**src/rtl/fetch_seq_ctrl_if.sv**
```systemverilog
// Handshake/control bundle between the fetch sequencer and the IFU/datapath.
// The slave modport is the controller side; the master modport is the datapath side.
interface fetch_seq_ctrl_if;
  logic        run;
  logic [31:0] instr;
  logic        alu_zero;
  logic        mem_ready;
  logic        ir_we;
  logic        pc_we;
  logic [1:0]  npc_sel;
  logic        reg_we;
  logic [1:0]  reg_dst;
  logic [1:0]  wd_sel;
  logic        alu_src;
  logic [1:0]  ext_op;
  logic [1:0]  alu_op;
  logic        dm_re;
  logic        dm_we;
  logic [2:0]  state;
  logic [31:0] retired;
  logic        illegal;
  logic        bus_err;

  modport slave (
    input  run, instr, alu_zero, mem_ready,
    output ir_we, pc_we, npc_sel, reg_we, reg_dst, wd_sel, alu_src, ext_op,
           alu_op, dm_re, dm_we, state, retired, illegal, bus_err
  );

  modport master (
    output run, instr, alu_zero, mem_ready,
    input  ir_we, pc_we, npc_sel, reg_we, reg_dst, wd_sel, alu_src, ext_op,
           alu_op, dm_re, dm_we, state, retired, illegal, bus_err
  );
endinterface

```
**src/rtl/fetch_seq_ctrl.sv**
```systemverilog
// Multicycle MIPS control FSM: FETCH/DECODE/EXEC/MEM/WB sequencing, IFU PC
// strobes, datapath controls, data-memory wait timeout and retirement count.
module fetch_seq_ctrl #(
  parameter int unsigned MEM_WAIT_MAX = 15
) (
  input  logic            clk,
  input  logic            reset,
  fetch_seq_ctrl_if.slave bus
);

  typedef enum logic [2:0] {
    S_FETCH  = 3'd0,
    S_DECODE = 3'd1,
    S_EXEC   = 3'd2,
    S_MEM    = 3'd3,
    S_WB     = 3'd4
  } state_t;

  localparam logic [7:0] WAIT_LAST = 8'(MEM_WAIT_MAX - 1);

  state_t      r_state, w_next;
  logic [5:0]  r_op, r_fn;
  logic [7:0]  r_wait;
  logic [31:0] r_retired;
  logic        r_illegal, r_bus_err;

  logic w_rtype, w_addu, w_subu, w_jr, w_ori, w_lw, w_sw, w_beq, w_lui, w_j, w_jal;
  logic w_legal;
  logic [1:0] w_cls_op, w_cls_ext;
  logic       w_cls_src;

  logic       w_ir_we, w_pc_we, w_reg_we, w_alu_src, w_dm_re, w_dm_we;
  logic [1:0] w_npc_sel, w_reg_dst, w_wd_sel, w_ext_op, w_alu_op;
  logic       w_wait_clr, w_wait_inc, w_set_ill, w_set_berr;

  // Only opcode and funct steer control, so only those fields are latched.
  assign w_rtype = (r_op == 6'h00);
  assign w_addu  = w_rtype && (r_fn == 6'h21);
  assign w_subu  = w_rtype && (r_fn == 6'h23);
  assign w_jr    = w_rtype && (r_fn == 6'h08);
  assign w_ori   = (r_op == 6'h0D);
  assign w_lw    = (r_op == 6'h23);
  assign w_sw    = (r_op == 6'h2B);
  assign w_beq   = (r_op == 6'h04);
  assign w_lui   = (r_op == 6'h0F);
  assign w_j     = (r_op == 6'h02);
  assign w_jal   = (r_op == 6'h03);
  assign w_legal = w_addu | w_subu | w_jr | w_ori | w_lw | w_sw | w_beq |
                   w_lui | w_j | w_jal;

  always_comb begin
    w_cls_op  = 2'd0;
    w_cls_src = 1'b0;
    w_cls_ext = 2'd0;
    if (w_subu || w_beq) w_cls_op = 2'd1;
    else if (w_ori || w_lui) w_cls_op = 2'd2;
    if (w_ori || w_lui || w_lw || w_sw) w_cls_src = 1'b1;
    if (w_lui) w_cls_ext = 2'd2;
    else if (w_lw || w_sw) w_cls_ext = 2'd1;
  end

  always_comb begin
    w_next     = r_state;
    w_ir_we    = 1'b0;
    w_pc_we    = 1'b0;
    w_npc_sel  = 2'd0;
    w_reg_we   = 1'b0;
    w_reg_dst  = 2'd0;
    w_wd_sel   = 2'd0;
    w_alu_src  = 1'b0;
    w_ext_op   = 2'd0;
    w_alu_op   = 2'd0;
    w_dm_re    = 1'b0;
    w_dm_we    = 1'b0;
    w_wait_clr = 1'b0;
    w_wait_inc = 1'b0;
    w_set_ill  = 1'b0;
    w_set_berr = 1'b0;
    case (r_state)
      S_FETCH: begin
        if (bus.run) begin
          w_ir_we = 1'b1;
          w_next  = S_DECODE;
        end
      end
      S_DECODE: begin
        if (w_j || w_jal) begin
          w_pc_we   = 1'b1;
          w_npc_sel = 2'd2;
          w_next    = S_FETCH;
          if (w_jal) begin
            w_reg_we  = 1'b1;
            w_reg_dst = 2'd2;
            w_wd_sel  = 2'd2;
          end
        end else if (w_jr) begin
          w_pc_we   = 1'b1;
          w_npc_sel = 2'd3;
          w_next    = S_FETCH;
        end else if (!w_legal) begin
          w_set_ill = 1'b1;
          w_pc_we   = 1'b1;
          w_next    = S_FETCH;
        end else begin
          w_next = S_EXEC;
        end
      end
      S_EXEC: begin
        w_alu_op  = w_cls_op;
        w_alu_src = w_cls_src;
        w_ext_op  = w_cls_ext;
        if (w_beq) begin
          w_pc_we   = 1'b1;
          w_npc_sel = bus.alu_zero ? 2'd1 : 2'd0;
          w_next    = S_FETCH;
        end else if (w_lw || w_sw) begin
          w_wait_clr = 1'b1;
          w_next     = S_MEM;
        end else begin
          w_next = S_WB;
        end
      end
      S_MEM: begin
        w_alu_op  = w_cls_op;
        w_alu_src = w_cls_src;
        w_ext_op  = w_cls_ext;
        w_dm_re   = w_lw;
        w_dm_we   = w_sw;
        // A ready on the final allowed cycle completes normally rather than aborting.
        if (bus.mem_ready) begin
          if (w_lw) begin
            w_next = S_WB;
          end else begin
            w_pc_we = 1'b1;
            w_next  = S_FETCH;
          end
        end else if (r_wait == WAIT_LAST) begin
          w_set_berr = 1'b1;
          w_pc_we    = 1'b1;
          w_next     = S_FETCH;
        end else begin
          w_wait_inc = 1'b1;
        end
      end
      S_WB: begin
        w_reg_we  = 1'b1;
        w_pc_we   = 1'b1;
        w_reg_dst = {1'b0, w_addu | w_subu};
        w_wd_sel  = {1'b0, w_lw};
        if (!w_lw) begin
          w_alu_op  = w_cls_op;
          w_alu_src = w_cls_src;
          w_ext_op  = w_cls_ext;
        end
        w_next = S_FETCH;
      end
      default: w_next = S_FETCH;
    endcase
  end

  always_ff @(posedge clk or negedge reset) begin
    if (!reset) begin
      r_state   <= S_FETCH;
      r_op      <= '0;
      r_fn      <= '0;
      r_wait    <= '0;
      r_retired <= '0;
      r_illegal <= 1'b0;
      r_bus_err <= 1'b0;
    end else begin
      r_state <= w_next;
      if (w_ir_we) begin
        r_op <= bus.instr[31:26];
        r_fn <= bus.instr[5:0];
      end
      if (w_wait_clr)      r_wait <= '0;
      else if (w_wait_inc) r_wait <= r_wait + 8'd1;
      if (w_pc_we)    r_retired <= r_retired + 32'd1;
      if (w_set_ill)  r_illegal <= 1'b1;
      if (w_set_berr) r_bus_err <= 1'b1;
    end
  end

  // Outputs are forced low combinationally while reset is held.
  assign bus.ir_we   = reset & w_ir_we;
  assign bus.pc_we   = reset & w_pc_we;
  assign bus.npc_sel = reset ? w_npc_sel : '0;
  assign bus.reg_we  = reset & w_reg_we;
  assign bus.reg_dst = reset ? w_reg_dst : '0;
  assign bus.wd_sel  = reset ? w_wd_sel : '0;
  assign bus.alu_src = reset & w_alu_src;
  assign bus.ext_op  = reset ? w_ext_op : '0;
  assign bus.alu_op  = reset ? w_alu_op : '0;
  assign bus.dm_re   = reset & w_dm_re;
  assign bus.dm_we   = reset & w_dm_we;
  assign bus.state   = reset ? r_state : '0;
  assign bus.retired = reset ? r_retired : '0;
  assign bus.illegal = reset & r_illegal;
  assign bus.bus_err = reset & r_bus_err;

endmodule

```
**src/flat_wrapper.sv**
```systemverilog
// flat-port wrapper written by rule: the top's interface ports become plain ports
module fetch_seq_ctrl_flat 
#(
  parameter int unsigned MEM_WAIT_MAX = 15
)
  (clk, reset, bus_run, bus_instr, bus_alu_zero, bus_mem_ready, bus_ir_we, bus_pc_we, bus_npc_sel, bus_reg_we, bus_reg_dst, bus_wd_sel, bus_alu_src, bus_ext_op, bus_alu_op, bus_dm_re, bus_dm_we, bus_state, bus_retired, bus_illegal, bus_bus_err);
  fetch_seq_ctrl_if bus_i ();
  input  logic clk;
  input  logic reset;
  input wire logic [$bits(bus_i.run)-1:0] bus_run;
  input wire logic [$bits(bus_i.instr)-1:0] bus_instr;
  input wire logic [$bits(bus_i.alu_zero)-1:0] bus_alu_zero;
  input wire logic [$bits(bus_i.mem_ready)-1:0] bus_mem_ready;
  output wire logic [$bits(bus_i.ir_we)-1:0] bus_ir_we;
  output wire logic [$bits(bus_i.pc_we)-1:0] bus_pc_we;
  output wire logic [$bits(bus_i.npc_sel)-1:0] bus_npc_sel;
  output wire logic [$bits(bus_i.reg_we)-1:0] bus_reg_we;
  output wire logic [$bits(bus_i.reg_dst)-1:0] bus_reg_dst;
  output wire logic [$bits(bus_i.wd_sel)-1:0] bus_wd_sel;
  output wire logic [$bits(bus_i.alu_src)-1:0] bus_alu_src;
  output wire logic [$bits(bus_i.ext_op)-1:0] bus_ext_op;
  output wire logic [$bits(bus_i.alu_op)-1:0] bus_alu_op;
  output wire logic [$bits(bus_i.dm_re)-1:0] bus_dm_re;
  output wire logic [$bits(bus_i.dm_we)-1:0] bus_dm_we;
  output wire logic [$bits(bus_i.state)-1:0] bus_state;
  output wire logic [$bits(bus_i.retired)-1:0] bus_retired;
  output wire logic [$bits(bus_i.illegal)-1:0] bus_illegal;
  output wire logic [$bits(bus_i.bus_err)-1:0] bus_bus_err;
  assign bus_i.run = bus_run;
  assign bus_i.instr = bus_instr;
  assign bus_i.alu_zero = bus_alu_zero;
  assign bus_i.mem_ready = bus_mem_ready;
  assign bus_ir_we = bus_i.ir_we;
  assign bus_pc_we = bus_i.pc_we;
  assign bus_npc_sel = bus_i.npc_sel;
  assign bus_reg_we = bus_i.reg_we;
  assign bus_reg_dst = bus_i.reg_dst;
  assign bus_wd_sel = bus_i.wd_sel;
  assign bus_alu_src = bus_i.alu_src;
  assign bus_ext_op = bus_i.ext_op;
  assign bus_alu_op = bus_i.alu_op;
  assign bus_dm_re = bus_i.dm_re;
  assign bus_dm_we = bus_i.dm_we;
  assign bus_state = bus_i.state;
  assign bus_retired = bus_i.retired;
  assign bus_illegal = bus_i.illegal;
  assign bus_bus_err = bus_i.bus_err;
  fetch_seq_ctrl #(.MEM_WAIT_MAX(MEM_WAIT_MAX)) u_core (.clk(clk), .reset(reset), .bus(bus_i));
endmodule
```
**config.mk**
```make
export PLATFORM = ihp-sg13g2
export DESIGN_NAME = fetch_seq_ctrl_flat
export DESIGN_NICKNAME = d
export VERILOG_FILES = /design/src/rtl/fetch_seq_ctrl_if.sv /design/src/rtl/fetch_seq_ctrl.sv /design/src/flat_wrapper.sv
export SDC_FILE = /design/constraint.sdc
export NUM_CORES = 1
export LEC_CHECK = 0
export ABC_AREA = 1
export BUFFER_PORTS_ARGS = -buffer_cell sg13g2_buf_2
export CORE_MARGIN = 30
export CORE_UTILIZATION = 54
export CTS_CLUSTER_SIZE = 7
export DETAILED_ROUTE_END_ITERATION = 6
export GPL_ROUTABILITY_DRIVEN = 0
export PLACE_DENSITY = 0.82
export SLEW_MARGIN = 10
export SYNTH_ARGS = -nofsm -noshare
export SYNTH_HDL_FRONTEND = slang
export SYNTH_SLANG_ARGS = --single-unit
```
**constraint.sdc**
```tcl
create_clock -name clk -period 1.5 [get_ports clk]
set_input_delay 0 -clock clk [delete_from_list [all_inputs] [get_ports clk]]
set_output_delay 0 -clock clk [all_outputs]
set_load 0.01 [all_outputs]
```
== After elaboration in Yosys (flattened, before gate mapping) ==
Cells that the tools add are included.

* Equality and inequality tests: 17
* Add/subtract/negate cells: 2
* Reduce and logical (&&, ||, !) cells: 14
* Multiplexer cells: 65
* Bitwise gates (word level): 17

{| class="wikitable"
|+ Operator list
! kind !! number
|-
| $add 32x1->32 const B || 1
|-
| $mux 2 || 16
|-
| $mux 32 || 1
|-
| $mux 1 || 28
|-
| $mux 3 || 9
|-
| $eq 6x6->1 const B || 4
|-
| $pmux 2 s2 || 5
|-
| $eq 6x4->1 const B || 3
|-
| $mux 8 || 2
|-
| $eq 6x2->1 const B || 2
|-
| $pmux 3 s4 || 1
|-
| $or 1x1->1 || 9
|-
| $add 8x1->8 const B || 1
|-
| $and 1x1->1 || 8
|-
| $eq 8x4->1 const B || 1
|-
| $eq 3x2->1 const B || 2
|-
| $eq 6x3->1 const B || 1
|-
| $logic_not 6->1 || 1
|-
| $logic_or 1x1->1 || 6
|-
| $pmux 1 s2 || 2
|-
| $pmux 1 s4 || 1
|-
| $eq 3x1->1 const B || 1
|-
| $eq 3x3->1 const B || 1
|-
| $logic_and 1x1->1 || 3
|-
| 6 further kinds || 6
|}

* Register bits after elaboration: 57
* Output and inout port bits: 53
* Input port bits: 37
* Word-level logic and storage cells: 122

== Longest topological paths before layout ==
Gate-level depths: netlist (run 1).

* Depth after elaboration: 16
* Mapped depth: 14
* Gate-level depth less buffers: 14

== Worst setup path after synthesis (run 1) ==
Ideal clock, no wire load.

* Path kind: flip-flop to flip-flop
* From: register u_core.r_state[2]
* To: register u_core.r_retired[26]
* Data required time: 1.377 ns
* Stages on the path, launching flop included: 12
* Library setup time: 0.123 ns
* Setup slack: 0.119 ns
* Period minus slack after synthesis: 1.381 ns
* Data arrival time: 1.258 ns
* Cells stage by stage: dfrbpq_1 -> inv_4 -> nand3_1 -> nor2_2 -> nor2b_1 -> nor3_2 -> nand2_2 -> nand4_1 -> nor3_2 -> inv_2 -> nor2_2 -> xor2_1

* Cells in the longest elaborated chain, start to end: 2
* Elaborated cells between the ends (all ways): 5

{| class="wikitable"
|+ RTL lines
! item !! line !! RTL
|-
| start: declaration || fetch_seq_ctrl.sv:21 || <nowiki>state_t r_state, w_next;</nowiki>
|-
| start signal: assignment || fetch_seq_ctrl.sv:171 || <nowiki>r_state <= w_next;</nowiki>
|-
| $eq 3x3->1, or another cell as far along || fetch_seq_ctrl.sv:79 || <nowiki>case (r_state)</nowiki>
|-
| $pmux 1 s4 (*) || fetch_seq_ctrl.sv:79 ||
|-
| end signal: assignment || fetch_seq_ctrl.sv:178 || <nowiki>if (w_pc_we) r_retired <= r_retired + 32'd1;</nowiki>
|-
| end: declaration || fetch_seq_ctrl.sv:24 || <nowiki>logic [31:0] r_retired;</nowiki>
|}

Every way passes the cells marked *; elsewhere a longest branch is shown, timed or not.
A chain may end at the register's enable or synchronous reset.

== Worst setup path in the final report (run 1) ==
* From: register u_core.r_op[4]
* To: register u_core.r_retired[26]

* Cells in the longest elaborated chain, start to end: 15
* Elaborated cells between the ends (all ways): 28

{| class="wikitable"
|+ RTL lines
! item !! line !! RTL
|-
| start: declaration || fetch_seq_ctrl.sv:22 || <nowiki>logic [5:0] r_op, r_fn;</nowiki>
|-
| start signal: assignment || fetch_seq_ctrl.sv:173 || <nowiki>r_op <= bus.instr[31:26];</nowiki>
|-
| $logic_not 6->1 || fetch_seq_ctrl.sv:37 || <nowiki>assign w_rtype = (r_op == 6'h00);</nowiki>
|-
| $logic_and 1x1->1 (on tied branches) || fetch_seq_ctrl.sv:38, fetch_seq_ctrl.sv:39 ||
|-
| $or 1x1->1 (7 in series) || fetch_seq_ctrl.sv:48 || <nowiki>assign w_legal = w_addu | w_subu | w_jr | w_ori | w_lw | w_sw | w_beq |</nowiki>
|-
| $or 1x1->1 (2 in series) || fetch_seq_ctrl.sv:49 || <nowiki>w_lui | w_j | w_jal;</nowiki>
|-
| $mux 1 || fetch_seq_ctrl.sv:100 || <nowiki>end else if (!w_legal) begin</nowiki>
|-
| $mux 1 || fetch_seq_ctrl.sv:96 || <nowiki>end else if (w_jr) begin</nowiki>
|-
| $mux 1 || fetch_seq_ctrl.sv:87 || <nowiki>if (w_j || w_jal) begin</nowiki>
|-
| $pmux 1 s4 (*) || fetch_seq_ctrl.sv:79 ||
|}

Marks and branches as above.

==> impl_metrics.yaml, run 1 <==
run_status:
  status: "finished, violations left"
  violations: "max-fanout violations"
floorplanning:
  start_util_pct: 54.8
  dieWidth_um: 163
  tap_cells: 0
  die_y_um: 163
  core-area_mm2: 0.0105
  fp.dieArea_mm2: 0.0266
  num_rows: 27
  io_pins: 90
placed_design:
  dpl.hpwl_um: 9270
  placed_cell_area_mm2: 0.00659
  portBuffers: 69
grt:
  grt_pass1_vias: 2881
  grt_overflow: 0
  antenna_found_initial: 0
  grt_pass1_wl_um: 18400
  grt_start_max_net_pins: 17
  track_usage_pct: 6.17
sta:
  fmaxAchievable_ghz: 0.692
  fin_crit_sh_pct: 96.3
  finalSetupViolations: 0
  clock_skew_ns: 0.00734
  final-hold-violation-count: 0
  tightest_slew_ns: 0.288
  final-max-slew-violation-count: 0
  min_period_ns: 1.44
  drv_fanout: 1
  rsz0062_at_grt: "true"
  holdWs_ns: 0.0667
  relSlewSlack_pct: 88.5
yosys:
  ys_seq_elements: 57
  synthDistinctLibCells: 27
  yosys_warnings: 1
  syn_area_mm2: 0.00575
  ys_seq_area_share_pct: 48.6
  syn_area_per_cell_um2: 14.2
  synth_fp_nets: 441
  syn_inst: 404
setup_path:
  cp-end-kind: "register"
  worst-path-buf-inv: 3
  crit_cells: 12
  crit_required_ns: 1.70
  cp_slowest_cell: "dfrbpq_2"
  start_kind: "register"
  cp_max_fo: 4
  critPathKind: "reg -> reg"
  critical_path_arrival_ns: 1.65
  crit_family: "simple AND/OR/NAND/NOR gates"
  critPathMostFrequentCell: "nor2_2"
  cpPeakStageDelay_ns: 0.19
  r2r_cells: 12
  path_cells: "inv_2, nand3_1, buf_1, nor2_2, nor2_2, nand3_1, nand2_2, nand4_1, nor3_2, inv_2, nor2_2, xor2_1"
drt:
  wl_metal2_um: 6600
  drt-initial-drc-count: 128
  via_per_inst: 5.31
  avgRoutedWirePerCell_um: 21.4
  metal3_length_um: 5060
  wl_um: 11900
  drc_errors: 0
  dr.pass1.iters: 4
  vias: 2956
  top_layer_used: "Metal5"
  metal4WireLength_um: 240
  ant_nets: 0
cts:
  clock_latency_ns: 0.33
  numCtsBuffers: 17
  cts_max_path_buffers: 2
  cts.sinks: 57
  clk_pin_slew_ns: 0.03
  cts-htree-levels: 4
  tritoncts: "built"
  root_buffer: "buf_4"
layout:
  nNetsFinal: 589
  syn2layout_area_growth_pct: 29.5
  final_core_util_pct: 71.0
  diodes: 0
  fillers: 481
  drive_gt1_share_pct: 24.1
  stdcell_area_mm2: 0.00744
pwr:
  powerDensity_mw_per_mm2: 696
  ir_drop_mv: 6.11
  p_total_mw: 5.18
  power_leakage_nw: 243
hold_path:
  hp-class: "in -> async"
job:
  drv_cap: 0
flip-flops by register name, summed over array words and instances, names as in the netlist:
signal	flops
u_core.r_fn	6
u_core.r_illegal	1
u_core.r_op	6
u_core.r_wait	8
u_core.r_state	3
u_core.r_bus_err	1
u_core.r_retired	32
cells by family after synthesis:
kind of cell / share of synthesized area, %
and+or+nand+nor: 29.5
muxes: 2.84
buffers and inverters: 9.09
DFF: 48.6
AOI/OAI and AO/OA: 4.64
xor gates and xnor gates: 5.30
path summary, 6_finish.rpt:
check	startpoint	end	slack [ns]
min in group clk	bus_instr[1]	u_core.r_fn[1]	0.21
max in group asynchronous	reset	u_core.r_retired[26]	0.98
min reg2reg	u_core.r_wait[7]	u_core.r_wait[7]	0.29
max	u_core.r_op[4]	u_core.r_retired[26]	0.06
max reg2reg	u_core.r_op[4]	u_core.r_retired[26]	0.06
min	reset	u_core.r_retired[25]	0.07
report_power, final:
| part | total [mW] | switching, mW | internal (mW) |
|---|---|---|---|
| clock | 1.26 | 0.449 | 0.816 |
| combinational | 1.15 | 0.619 | 0.533 |
| sequential | 2.76 | 0.215 | 2.55 |
area by class of cell:
| type | count | area [µm²] | area share (%) |
|---|---|---|---|
| clock buffer | 17 | 392 | 5.27 |
| clock inverter | 7 | 38.1 | 0.512 |
| inverter | 81 | 464 | 6.24 |
| multi-input combinational | 258 | 2470 | 33.2 |
| sequential | 57 | 2800 | 37.6 |
| timing repair buffer | 137 | 1270 | 17.1 |
cell usage in the layout, fill, tap and decap left out:
cell | netlist | routed
xor2_1 | 7 | 7
nand2_1 | 73 | 69
or2_1 | 1 | 1
and2_1 | 2 | 2
buf_1 | 8 | 51
buf_8 | 0 | 17
inv_2 | 4 | 4
nand2b_1 | 3 | 3
mux2_1 | 9 | 9
inv_4 | 3 | 3
buf_2 | 0 | 70
nor2_2 | 12 | 16
nand4_1 | 7 | 7
nor4_2 | 1 | 1
dfrbpq_2 | 0 | 5
nor2_1 | 43 | 39
nand3_1 | 17 | 17
nor3_2 | 4 | 5
nand3b_1 | 2 | 2
buf_4 | 0 | 2
o21ai_1 | 15 | 15
inv_1 | 74 | 81
nor2b_1 | 11 | 10
nand2_2 | 4 | 8
nor3_1 | 14 | 13
nor4_1 | 3 | 3
a21o_1 | 1 | 1
dfrbpq_1 | 57 | 52
nor2b_2 | 2 | 3
a21oi_1 | 13 | 13
xnor2_1 | 14 | 14
dlygate4sd3_1 | 0 | 14
routing by layer:
metal	vias to the layer above	global-route usage (%)
Metal5	-	0
Metal4	2	0
Metal3	55	9.54
Metal2	1312	15.8
Metal1	1587	-
cell usage after synthesis:
library cell | n | area share [%]
inv_1 | 74 | 7.0
nand2_1 | 73 | 9.2
dfrbpq_1 | 57 | 49
nor2_1 | 43 | 5.4
nand3_1 | 17 | 2.7
o21ai_1 | 15 | 2.4
nor3_1 | 14 | 2.2
xnor2_1 | 14 | 3.5
a21oi_1 | 13 | 2.1
nor2_2 | 12 | 2.3
nor2b_1 | 11 | 1.7
mux2_1 | 9 | 2.8
buf_1 | 8 | 1.0
nand4_1 | 7 | 1.3
xor2_1 | 7 | 1.8
inv_2 | 4 | 0.51
nand2_2 | 4 | 0.76
nor3_2 | 4 | 1.1
inv_4 | 3 | 0.57
nand2b_1 | 3 | 0.47
nor4_1 | 3 | 0.57
and2_1 | 2 | 0.32
nand3b_1 | 2 | 0.44
nor2b_2 | 2 | 0.44
a21o_1 | 1 | 0.22
nor4_2 | 1 | 0.38
or2_1 | 1 | 0.16
through the flow:
step | TNS [ns] | std cells | worst slack, ns
3_3_place_gp | 0 | 502 | 0.107
5_1_grt | -0.431 | 557 | -0.0857
4_1_cts | 0 | 542 | 0.00630
3_5_place_dp | 0 | 502 | 0.0406
2_1_floorplan | 0 | 404 | 0.119
6_report | 0 | 557 | 0.0554
timing repair:
action | CTS | global route
gates cloned | 0 | 0
hold buffers | 14 | 0
gates resized for setup | 3 | 15
pin swaps | 3 | 12
setup endpoints to repair | 2 | 16
setup buffers | 2 | 17
endpoints found under the hold margin | 14 | 0
Power figures use the tool's default switching activity.
==> run 2: changes to the inputs <==
- BUFFER_PORTS_ARGS: -buffer_cell sg13g2_buf_2 -> -buffer_cell sg13g2_buf_4
- CORE_ASPECT_RATIO: not set -> 1.4
- GPL_TIMING_DRIVEN: not set -> 0
==> impl_metrics.yaml, run 2 (synthesized netlist as in run 1, its figures left out) <==
run_status:
  status: "finished, violations left"
  violations: "max-fanout violations"
grt:
  grt_pass1_vias: 2885
  grt_overflow: 0
  grt_pass1_wl_um: 19100
  grt_start_max_net_pins: 17
  antenna_found_initial: 0
  track_usage_pct: 6.43
cts:
  cts-htree-levels: 4
  root_buffer: "buf_4"
  cts.sinks: 57
  clk_pin_slew_ns: 0.03
  cts_max_path_buffers: 2
  tritoncts: "built"
  numCtsBuffers: 17
  clock_latency_ns: 0.33
sta:
  fmaxAchievable_ghz: 0.667
  finalSetupViolations: 0
  min_period_ns: 1.50
  clock_skew_ns: 0.00452
  drv_fanout: 1
  relSlewSlack_pct: 90.2
  rsz0062_at_grt: "true"
  tightest_slew_ns: 0.245
  fin_crit_sh_pct: 99.9
  final-hold-violation-count: 0
  final-max-slew-violation-count: 0
placed_design:
  dp.cells: 489
  dpl.hpwl_um: 9600
  portBuffers: 69
  placed_cell_area_mm2: 0.00687
layout:
  drive_gt1_share_pct: 25.5
  syn2layout_area_growth_pct: 38.5
  nNetsFinal: 600
  final_core_util_pct: 75.8
  stdcell_area_mm2: 0.00796
  final_cell_mix: "inv_1, buf_4, nand2_1, buf_1, dfrbpq_1"
  final_common_cell: "inv_1"
  diodes: 0
  largest_register_ffs: 32
  final_cells: 568
  regMostFlops: "u_core.r_retired"
  largestRegisters: "u_core.r_retired x32, u_core.r_wait x8"
floorplanning:
  dieWidth_um: 147
  core-area_mm2: 0.0105
  tap_cells: 0
  die_y_um: 182
  num_rows: 32
  fp.dieArea_mm2: 0.0268
  io_pins: 90
  start_util_pct: 54.7
pwr:
  p_total_mw: 5.42
  ir_drop_mv: 11.0
  powerDensity_mw_per_mm2: 680
  power_leakage_nw: 231
drt:
  via_per_inst: 5.57
  dr.pass1.iters: 4
  vias: 3162
  wl_um: 13200
  drc_errors: 0
  ant_nets: 0
  drt-initial-drc-count: 217
  avgRoutedWirePerCell_um: 23.2
setup_path:
  cp_max_fo: 5
  cp-end-kind: "register"
  crit_required_ns: 1.71
  critical_path_arrival_ns: 1.71
  start_kind: "register"
  critPathKind: "reg -> reg"
job:
  drv_cap: 0
hold_path:
  hp-class: "in -> async"
-- run 2: cell types whose count changed in the layout (fill, tap and decap cells not counted), sizes merged --
cell | before | now
buf | 140 | 151
-- run 2: metal layers --
metal / track usage [%] / vias to the layer above / wire length, µm
Metal3: 9.28 / 118 / 5080
Metal4: 0.251 / 3 / 721
Metal2: 17.1 / 1417 / 7370
Metal1: - / 1624 / -
Metal5: 0 / - / 21
-- run 2: power breakdown --
part	total, mW	internal [mW]	switching [mW]
combinational	1.32	0.692	0.632
clock	1.26	0.815	0.448
sequential	2.83	2.56	0.266
total	5.42	4.07	1.35
-- run 2: repair_timing --
action,4_1_cts,5_1_grt
gates resized for setup,12,22
setup endpoints to repair,17,37
pin swaps,4,19
endpoints found under the hold margin,14,0
hold buffers,14,0
setup buffers,10,32
-- run 2: worst max-delay path, stage by stage, from the launching register on --
cell,delay (ns)
dfrbpq_1,0.22
inv_2,0.05
nor2_2,0.08
inv_2,0.05
nor2_2,0.08
nand2_2,0.08
nand2_2,0.04
nor3_2,0.04
nand2_2,0.08
nand4_1,0.19
buf_1,0.13
inv_1,0.05
nand2_2,0.06
nor2b_2,0.09
nand2_2,0.06
xnor2_1,0.08
-- run 2: area by class of cell --
class	count	area, µm²
multi-input cells	258	2490
flip-flops and latches	57	2810
fillers	431	2550
repair buffers	140	1690
clock buffers	17	392
inverters	81	464
clock inverters	7	38.1
plain buffers	8	76.2
-- run 2: stage by stage --
stage / setup TNS, ns / setup slack [ns] / hold slack (ns)
final: 0 / 0.000924 / 0.0558
after global routing: -1.36 / -0.132 / 0.0577
after CTS: 0 / 0.00605 / 0.0291
after detailed placement: -0.797 / -0.112 / 0.186
after global placement: -0.442 / -0.0962 / 0.180
after floorplan: 0 / 0.119 / 0.0801
-- run 2: worst paths after layout --
| kind | from | endpoint | slack [ns] | cells past startpoint |
|---|---|---|---|---|
| min in group clk | bus_instr[29] | u_core.r_op[3] | 0.24 | 3 |
| max | u_core.r_state[1] | u_core.r_retired[20] | 0.0009 | 15 |
| min | reset | u_core.r_retired[18] | 0.06 | 2 |
| min reg2reg | u_core.r_wait[7] | u_core.r_wait[7] | 0.28 | 1 |
| max reg2reg | u_core.r_state[1] | u_core.r_retired[20] | 0.0009 | 15 |
| max in group asynchronous | reset | u_core.r_wait[1] | 1.08 | 3 |
==> run 3: changes to the inputs <==
- CORE_MARGIN: 30 -> not set
- SLEW_MARGIN: 10 -> 20
==> impl_metrics.yaml, run 3 (synthesized netlist as in run 1, its figures left out) <==
sta:
  drv_fanout: 1
  final-max-slew-violation-count: 0
  setup_slack_ns: -0.0228
  fmaxAchievable_ghz: 0.657
  final-hold-violation-count: 0
  clock_skew_ns: 0.00372
  relSlewSlack_pct: 90.6
  tightest_slew_ns: 0.236
  rsz0062_at_grt: "true"
  min_period_ns: 1.52
  finalSetupViolations: 2
  holdWs_ns: 0.164
  fin_crit_sh_pct: 102
floorplanning:
  dieWidth_um: 122
  io_pins: 90
  die_y_um: 157
  num_rows: 31
  core-area_mm2: 0.0102
  tap_cells: 0
  fp.dieArea_mm2: 0.0192
  start_util_pct: 56.5
drt:
  drc_errors: 0
  ant_nets: 0
  dr.pass1.iters: 4
  avgRoutedWirePerCell_um: 21.7
  vias: 3081
  drt-initial-drc-count: 210
  wl_um: 12400
  via_per_inst: 5.41
grt:
  grt_overflow: 0
  track_usage_pct: 8.81
  grt_pass1_vias: 2972
  antenna_found_initial: 0
  grt_start_max_net_pins: 17
  grt_pass1_wl_um: 18700
layout:
  final_cells: 570
  final_common_cell: "inv_1"
  nNetsFinal: 602
  largestRegisters: "u_core.r_retired x32, u_core.r_wait x8"
  final_cell_mix: "inv_1, buf_4, nand2_1, buf_1, dfrbpq_1"
  diodes: 0
  regMostFlops: "u_core.r_retired"
  drive_gt1_share_pct: 26.8
  stdcell_area_mm2: 0.00802
  syn2layout_area_growth_pct: 39.6
  largest_register_ffs: 32
cts:
  cts-htree-levels: 4
  root_buffer: "buf_4"
  tritoncts: "built"
  cts.sinks: 57
  numCtsBuffers: 17
  clock_latency_ns: 0.33
  clk_pin_slew_ns: 0.03
  cts_max_path_buffers: 2
pwr:
  p_total_mw: 5.49
  powerDensity_mw_per_mm2: 685
  power_leakage_nw: 203
  ir_drop_mv: 7.14
placed_design:
  portBuffers: 69
  dp_slack_ns: -0.164
  placed_cell_area_mm2: 0.00687
  dp.cells: 489
  dpl.hpwl_um: 8810
run_status:
  violations: "max-fanout violations, negative setup slack"
  status: "finished, violations left"
setup_path:
  r2r_end: "u_core.r_retired[22]"
  crit_required_ns: 1.70
  critical_path_arrival_ns: 1.73
  cp_max_fo: 7
  r2r_start: "u_core.r_op[3]"
  critPathKind: "reg -> reg"
  start_kind: "register"
  reg2reg_slack_ns: -0.02
  crit_path_start: "u_core.r_op[3]"
  r2r_cells: 12
  cp-end-kind: "register"
hold_path:
  hp-class: "in -> async"
job:
  drv_cap: 0
## run 3: routing by layer
layer	up-vias	global-route usage [%]	wire (µm)
Metal1	1622	-	-
Metal2	1342	24.6	6890
Metal3	117	12.0	4730
Metal4	0	0	740
Metal5	-	0	0
## run 3: power by group
| part | internal (mW) | total, mW | switching (mW) |
|---|---|---|---|
| combinational | 0.738 | 1.40 | 0.666 |
| sequential | 2.56 | 2.83 | 0.267 |
| clock | 0.815 | 1.26 | 0.445 |
## run 3: repair_timing
| action | in CTS | in global routing |
|---|---|---|
| endpoints found under the setup margin | 33 | 36 |
| pin swaps | 8 | 24 |
| hold buffers | 14 | 0 |
| setup buffers | 12 | 32 |
| endpoints found under the hold margin | 14 | 0 |
| resized for setup | 19 | 21 |
## run 3: layout make-up
| class | instances | area, µm² |
|---|---|---|
| plain buffers | 8 | 76.2 |
| clock buffers | 17 | 392 |
| clock inverters | 7 | 38.1 |
| fillers | 419 | 2160 |
| inverters | 81 | 464 |
| multi-input cells | 258 | 2490 |
| flip-flops and latches | 57 | 2810 |
| repair buffers | 142 | 1750 |
## run 3: critical path, stage by stage (launching register included)
cell,delay (ns)
dfrbpq_2,0.22
nor2_1,0.06
nand3_1,0.06
nor2_1,0.05
nor2_2,0.09
nand3_1,0.13
nand2_2,0.12
nand4_1,0.15
buf_2,0.13
nor3_2,0.12
buf_2,0.11
buf_1,0.07
xor2_1,0.09
## run 3: through the flow
stage	TNS, ns	utilization, %
after global routing	-1.45	78.8
after detailed placement	-2.88	67.4
after floorplan	0	-
final	-0.0278	78.8
after CTS	-0.00329	75.4
after global placement	-0.437	66.3
## run 3: worst max-delay path by stage
stage / cells past startpoint / end
global route: 13 / u_core.r_retired[22]
detailed placement: 11 / bus_bus_err
floorplan: 11 / u_core.r_retired[26]
finish: 12 / u_core.r_retired[22]
CTS: 11 / bus_pc_we
global placement: 11 / u_core.r_retired[26]
